[src/rtl/serial_subtractor.sv]
// rtl/serial_subtractor.sv - bit-serial WIDTH-bit subtractor, LSB first, start/busy/done handshake
module serial_subtractor #(
  parameter int WIDTH = 8
) (
  input  logic             clk,
  input  logic             rst_n,
  input  logic             start,
  input  logic [WIDTH-1:0] a,
  input  logic [WIDTH-1:0] b,
  output logic             busy,
  output logic             done,
  output logic [WIDTH-1:0] diff,
  output logic             borrow_out
);

  localparam int CW = $clog2(WIDTH) + 1;

  typedef enum logic [1:0] {IDLE, SHIFT, DONE} state_e;

  state_e           state_q, state_d;
  logic [WIDTH-1:0] a_sr_q, a_sr_d;
  logic [WIDTH-1:0] b_sr_q, b_sr_d;
  logic [WIDTH-1:0] res_q, res_d;
  logic [WIDTH-1:0] diff_q, diff_d;
  logic [CW-1:0]    cnt_q, cnt_d;
  logic             borrow_q, borrow_d;
  logic             bout_q, bout_d;
  logic             busy_q, busy_d;
  logic             done_q, done_d;

  logic             d_bit;
  logic             b_next;
  logic [WIDTH-1:0] res_shift;

  // The single full-subtractor slice shared by every bit position
  assign d_bit     = a_sr_q[0] ^ b_sr_q[0] ^ borrow_q;
  assign b_next    = (~a_sr_q[0] & b_sr_q[0]) | (~(a_sr_q[0] ^ b_sr_q[0]) & borrow_q);
  assign res_shift = {d_bit, res_q[WIDTH-1:1]};

  always_ff @(posedge clk or negedge rst_n) begin
    if (!rst_n) begin
      state_q  <= IDLE;
      a_sr_q   <= '0;
      b_sr_q   <= '0;
      res_q    <= '0;
      diff_q   <= '0;
      cnt_q    <= '0;
      borrow_q <= 1'b0;
      bout_q   <= 1'b0;
      busy_q   <= 1'b0;
      done_q   <= 1'b0;
    end else begin
      state_q  <= state_d;
      a_sr_q   <= a_sr_d;
      b_sr_q   <= b_sr_d;
      res_q    <= res_d;
      diff_q   <= diff_d;
      cnt_q    <= cnt_d;
      borrow_q <= borrow_d;
      bout_q   <= bout_d;
      busy_q   <= busy_d;
      done_q   <= done_d;
    end
  end

  always_comb begin
    state_d  = state_q;
    a_sr_d   = a_sr_q;
    b_sr_d   = b_sr_q;
    res_d    = res_q;
    diff_d   = diff_q;
    cnt_d    = cnt_q;
    borrow_d = borrow_q;
    bout_d   = bout_q;
    busy_d   = busy_q;
    done_d   = done_q;
    case (state_q)
      IDLE: begin
        if (start) begin
          a_sr_d   = a;
          b_sr_d   = b;
          borrow_d = 1'b0;
          cnt_d    = '0;
          busy_d   = 1'b1;
          state_d  = SHIFT;
        end
      end
      SHIFT: begin
        a_sr_d   = a_sr_q >> 1;
        b_sr_d   = b_sr_q >> 1;
        res_d    = res_shift;
        borrow_d = b_next;
        cnt_d    = cnt_q + 1'b1;
        // Last bit: publish result so diff never shows partial shifting
        if (cnt_q == CW'(WIDTH - 1)) begin
          diff_d  = res_shift;
          bout_d  = b_next;
          done_d  = 1'b1;
          busy_d  = 1'b0;
          state_d = DONE;
        end
      end
      DONE: begin
        done_d  = 1'b0;
        state_d = IDLE;
      end
      default: begin
        state_d = IDLE;
      end
    endcase
  end

  assign busy       = busy_q;
  assign done       = done_q;
  assign diff       = diff_q;
  assign borrow_out = bout_q;

endmodule
[config.mk]
export PLATFORM = asap7
export DESIGN_NAME = serial_subtractor
export DESIGN_NICKNAME = d
export VERILOG_FILES = /design/src/rtl/serial_subtractor.sv
export SDC_FILE = /design/constraint.sdc
export NUM_CORES = 1
export LEC_CHECK = 0
export ABC_AREA = 0
export BUFFER_PORTS_ARGS = -buffer_cell BUFx2_ASAP7_75t_R
export CAP_MARGIN = 10
export CELL_PAD_IN_SITES_DETAIL_PLACEMENT = 0
export CELL_PAD_IN_SITES_GLOBAL_PLACEMENT = 1
export CORE_ASPECT_RATIO = 0.9
export CORE_UTILIZATION = 45
export CORNER = BC
export CTS_CLUSTER_SIZE = 20
export DETAILED_ROUTE_END_ITERATION = 7
export PLACE_DENSITY = 0.77
export SLEW_MARGIN = 10
export SYNTH_ARGS = -nofsm -noshare
export SYNTH_HDL_FRONTEND = slang
export SYNTH_SLANG_ARGS = --single-unit
[constraint.sdc]
# times in ps, capacitances in fF
create_clock -name clk -period 480 [get_ports clk]
set_input_delay 24 -clock clk [delete_from_list [all_inputs] [get_ports clk]]
set_output_delay 24 -clock clk [all_outputs]
set_load 10 [all_outputs]
==> impl_metrics.csv, run 1 <==
group,metric,value,unit
worst_setup_path,r2r_cells,4,
placed_design,place.gp.congestion,0.549,
drt,postRouteAntennaNets,0,
worst_setup_path,reg2reg_slack,236,ps
clock_network,clk_path_buf_depth,2,
worst_setup_path,path_class,"register to register",
power,peakVddDrop,3.97,mV
logic_synthesis,synth_top_area_share,53.2,%
grt,grt_pass1_vias,1792,
logic_synthesis,synth_common_cells,"DFFASRHQNx1, INVx1, AOI21x1",
sta,hold_viol,0,
logic_synthesis,async_flop_share,100,%
clock_network,cts.root.buffer_cell,"BUFx2",
sta,setup_viol_count_final,0,
worst_setup_path,crit_arrival,270,ps
logic_synthesis,synthAdderAreaFrac,0.699,%
sta,period_share,50.9,%
drt,m2Wirelength,199,um
die,die_h,9.64,um
sta,fin_tns_setup,0,ps
grt,grt_pass1_wl,811,um
clock_network,cts_inserted_buffers,5,
clock_network,ctsResizeCount,0,
placed_design,hpwl,335,um
drt,initialDrtViolationCount,17,
worst_setup_path,cp-end-kind,"register",
logic_synthesis,synth_area_leader_cell,"DFFASRHQNx1",
logic_synthesis,post-synth-top-count-cell,"DFFASRHQNx1",
die,core_area,63.7,um^2
sta,worst_slew_pin_slew,136,ps
logic_synthesis,ys_top_cells_by_area,"DFFASRHQNx1, AOI21x1, OA211x2, INVx1, OR3x1",
sta,fmax,4090,MHz
grt,grt_max_degree,42,
grt,grt_usage,6.31,%
power,p_per_area,20500,mW/mm^2
sta,relSlewSlack,57.5,%
die,initial_core_util,45.9,%
cells_and_area,area_delta_synth_final,18.6,%
logic_synthesis,ys_ff_latch,41,
logic_synthesis,syn_area,29.2,um^2
logic_synthesis,yosys_most_used_dff,"DFFASRHQNx1",
logic_synthesis,synth_area_per_cell,0.151,um^2
cells_and_area,nNetsFinal,279,
grt,grt.overflow.total,0,
logic_synthesis,synth_comb_area_leader,"compound AO/OA/AOI/OAI gates",
worst_setup_path,crit_end,"a_sr_q[5]",
cells_and_area,diodes,0,
clock_network,htree_levels,2,
logic_synthesis,ys_warn_count,1,
sta,rsz0062_at_grt,"false",
sta,period_needed,244,ps
sta,worst_clock_skew,3.62,ps
drt,drt_pass1_iterations,3,
sta,slew_viol_final,0,
clock_network,cts_setup_buffers,0,
worst_setup_path,startpoint,"state_q[0]",
logic_synthesis,synth-compound-area-share,23.4,%
logic_synthesis,yosysSeqAreaShare,53.2,%
logic_synthesis,syn_inst,193,
drt,wl_per_cell,1.55,um
logic_synthesis,yosys.area_share.simple,13.1,%
die,pin_count,30,
die,rows,28,
drt,wl_m3,231,um
cells_and_area,n_fill_cell,361,
cells_and_area,drive_gt1_share,27.3,%
clock_network,clkSlewWorstSetupHoldPaths,27,ps
run_status,status,"complete, no violations",
drt,wl,489,um
worst_setup_path,r2r-start,"state_q[0]",
sta,fin_ws,236,ps
worst_setup_path,cp.required,506,ps
die,die_w,10.5,um
cells_and_area,multi_input_area,10.8,um^2
cells_and_area,seq_area,15.5,um^2
drt,drc_errors,0,
die,die_area,101,um^2
drt,vias,1918,
logic_synthesis,yosysUniqueCellTypes,25,
worst_setup_path,reg2reg_to,"a_sr_q[5]",
logic_synthesis,synthXorXnorAreaFrac,0,%
drt,wl_m4,41,um
clock_network,clock-sinks,41,
clock_network,clk_latency,40,ps
placed_design,dp_slack,237,ps
hold_path,holdCritPathClass,"primary input to async pin",
clock_network,cts_tree,"done",
drt,avgViaCountPerCell,6.07,
worst_setup_path,start_kind,"register",
placed_design,port_buffers,29,
power,power_leakage,15.0,nW
worst_setup_path,crit_fanout,21,
flow_run,cap_viol_max_count,0,
## through the flow
| stage | util (%) | cells | power [W] | hold slack (ps) | instance area [um^2] |
|---|---|---|---|---|---|
| 2_1_floorplan | - | 233 | 0.000593 | 7.10 | 31.0 |
| 3_3_place_gp | 52.8 | 307 | 0.000626 | 38.3 | 33.7 |
| 3_5_place_dp | 52.8 | 307 | 0.000630 | 38.6 | 33.7 |
| 4_1_cts | 54.3 | 315 | 0.000715 | 1.04 | 34.6 |
| 5_1_grt | 54.4 | 316 | 0.000736 | 2.66 | 34.6 |
| 6_report | 54.4 | 316 | 0.000711 | 3.63 | 34.6 |
## layer usage
layer | part of all wire (%) | GRT usage, % | vias to the layer above
M1 | - | - | 727
M4 | 8.4 | 2.59 | 23
M2 | 41 | 14.6 | 1067
M5 | 3.5 | 1.82 | 0
M7 | 0 | 0 | -
M3 | 47 | 11.9 | 101
M6 | 0 | 0 | 0
## power breakdown
group	switching (W)	leakage [nW]	internal (W)
combinational	0.000195	9.43	0.000153
sequential	0.0000555	4.83	0.000221
clock	0.0000433	0.739	0.0000437
## state kept, by name, indices dropped and copies added, names as in the netlist
name        count
res_q           7
busy            1
a_sr_q          8
borrow_q        1
cnt_q           4
diff            8
state_q         2
borrow_out      1
b_sr_q          8
done            1
## cell type report
cell class | count | share of cell area, %
tap | 56 | 4.71
sequential | 41 | 44.9
multi-input combinational | 103 | 31.3
clock inverter | 1 | 0.253
inverter | 37 | 4.97
timing repair buffer | 30 | 6.31
tie | 41 | 5.18
clock buffer | 7 | 2.40
## cell families (layout without fill, tap and decap cells)
group	count (synthesis)	in the layout
AOI/OAI and AO/OA	60	60
buffers and inverters	48	75
DFF	41	41
other	1	41
adders and majority gates	1	1
and+or+nand+nor	42	42
## layout by cell type, fill, tap and decap left out, types with 3 or more instances in the layout
| cell | n |
|---|---|
| DFFASRHQNx1 | 41 |
| INVx1 | 35 |
| TIEHIx1 | 41 |
| OR3x1 | 16 |
| AND2x2 | 3 |
| NAND2x1 | 11 |
| AO21x1 | 5 |
| AO22x1 | 5 |
| AND3x1 | 8 |
| OA21x2 | 10 |
| AOI21x1 | 21 |
| OA211x2 | 15 |
| BUFx2 | 35 |
## how the worst min path moves through the flow
stage | end | slack (ps) | depth (start not counted)
6_report | b_sr_q[4] | 4 | 1
5_1_grt | b_sr_q[4] | 3 | 1
4_1_cts | busy | 1 | 2
3_5_place_dp | a_sr_q[4] | 39 | 1
3_3_place_gp | a_sr_q[6] | 38 | 1
2_1_floorplan | a_sr_q[0] | 7 | 0
## critical path, cell delays in order, from the launching register on
cell	delay [ps]
DFFASRHQNx1	90
INVx1	50
AND2x2	46
OA211x2	32
AOI21x1	10
## timing repair
| action | CTS | global route |
|---|---|---|
| setup endpoints to repair | 0 | 0 |
| hold buffers | 0 | 1 |
| endpoints found under the hold margin | 0 | 1 |
(Power assumes the default switching activity.)
==> run 2, diff against run 1 <==
Clock period 480 ps to 240 ps, I/O delays scaled along.
==> impl_metrics.csv, run 2 (synthesis results as in run 1) <==
group,metric,value,unit
cells_and_area,diodes,0,
grt,grt_max_degree,42,
cells_and_area,mostFrequentLayoutCells,"BUFx2, DFFASRHQNx1, TIEHIx1",
grt,grt.overflow.total,0,
clock_network,clk_latency,38,ps
clock_network,htree_levels,2,
sta,fin_tns_setup,0,ps
worst_setup_path,crit_arrival,216,ps
die,die_h,9.64,um
clock_network,cts.root.buffer_cell,"BUFx2",
power,power_leakage,15.8,nW
clock_network,cts_inserted_buffers,5,
clock_network,clk_path_buf_depth,2,
clock_network,clkSlewWorstSetupHoldPaths,25,ps
die,die_w,10.5,um
hold_path,holdCritPathClass,"primary input to async pin",
clock_network,clock-sinks,41,
drt,wl_m4,32,um
drt,drt_pass1_iterations,3,
cells_and_area,nNetsFinal,300,
die,die_area,101,um^2
sta,fmax,5270,MHz
sta,hold_ws,1.99,ps
power,p_per_area,38900,mW/mm^2
cells_and_area,n_fill_cell,365,
run_status,status,"complete, no violations",
drt,m2Wirelength,196,um
sta,slew_viol_final,0,
placed_design,place.gp.congestion,0.510,
sta,setup_viol_count_final,0,
drt,wl_m3,246,um
clock_network,ctsResizeCount,0,
cells_and_area,final_common_cell,"BUFx2",
grt,grt_pass1_vias,1876,
die,core_area,63.7,um^2
die,rows,28,
power,peakVddDrop,6.86,mV
clock_network,cts_setup_buffers,0,
worst_setup_path,slowest_delay,56,ps
die,initial_core_util,45.9,%
sta,period_needed,190,ps
drt,wl,495,um
worst_setup_path,cp.required,266,ps
worst_setup_path,cp_slowest_cell,"DFFASRHQNx1",
cells_and_area,area_delta_synth_final,22.9,%
worst_setup_path,start_kind,"register",
flow_run,cap_viol_max_count,0,
sta,relSlewSlack,56.3,%
placed_design,port_buffers,29,
cells_and_area,stdcell_area,35.9,um^2
worst_setup_path,crit_top_cell,"OR3x1",
worst_setup_path,reg2reg_slack,50,ps
die,pin_count,30,
worst_setup_path,path_cells,"OR3x1 -> OR3x1 -> OR2x6 -> INVx4 -> AND2x4 -> AO21x2",
worst_setup_path,crit_fanout,20,
clock_network,ctsHoldBuffers,18,
grt,grt_usage,6.52,%
drt,wl_per_cell,1.48,um
cells_and_area,drive_gt1_share,32.3,%
grt,grt_pass1_wl,831,um
sta,period_share,79.1,%
sta,worst_clock_skew,2.94,ps
drt,vias,1962,
drt,avgViaCountPerCell,5.86,
placed_design,hpwl,338,um
drt,postRouteAntennaNets,0,
sta,hold_viol,0,
drt,drc_errors,0,
sta,worst_slew_pin_slew,140,ps
clock_network,cts_tree,"done",
placed_design,dpl_cell_area,34.0,um^2
drt,initialDrtViolationCount,69,
worst_setup_path,cp-end-kind,"register",
worst_setup_path,path_class,"register to register",
sta,rsz0062_at_grt,"false",
[run 2: path summary, 6_finish.rpt]
path / startpoint / endpoint / cells past startpoint
hold reg to reg: a_sr_q[5] / a_sr_q[5] / 1
max in group asynchronous: rst_n / a_sr_q[2] / 2
setup reg to reg: cnt_q[0] / diff[7] / 6
hold / removal: rst_n / b_sr_q[3] / 2
min in group clk: start / busy / 3
setup / recovery: cnt_q[0] / diff[7] / 6
[run 2: area by class of cell]
type                    instances  area (um^2)  share of cell area [%]
inverters                      37         1.72                    4.79
multi-input cells             103         10.8                    30.2
flip-flops and latches         41         15.5                    43.3
well taps                      56         1.63                    4.55
repair buffers                 51         3.78                    10.5
tie cells                      41         1.79                    4.99
clock buffers                   6        0.598                    1.66
[run 2: power breakdown]
part / switching [W] / internal, W
clock: 0.0000757 / 0.0000564
sequential: 0.0000937 / 0.000441
combinational: 0.000412 / 0.000318
total: 0.000582 / 0.000815
[run 2: critical path: cells and delay by family (launching register included)]
family / cells / cell delay, ps
and+or+nand+nor: 4 / 92
DFF: 1 / 56
buffers and inverters: 1 / 16
AOI/OAI and AO/OA: 1 / 11
[run 2: per-layer routing]
metal	part of all wire (%)	global-route usage [%]
M2	40	14.7
M3	50	12.6
M4	6.5	2.51
M5	3.8	2.21
M6	0	0
M7	0	0
[run 2: per-stage QoR]
stage          std cells  setup WS (ps)  utilization [%]  total power (W)
2_1_floorplan        233           60.8                -          0.00119
3_3_place_gp         311           57.7             53.4          0.00126
3_5_place_dp         311           55.3             53.4          0.00127
4_1_cts              335           50.8             56.4          0.00141
5_1_grt              335           45.8             56.4          0.00145
6_report             335           50.2             56.4          0.00140
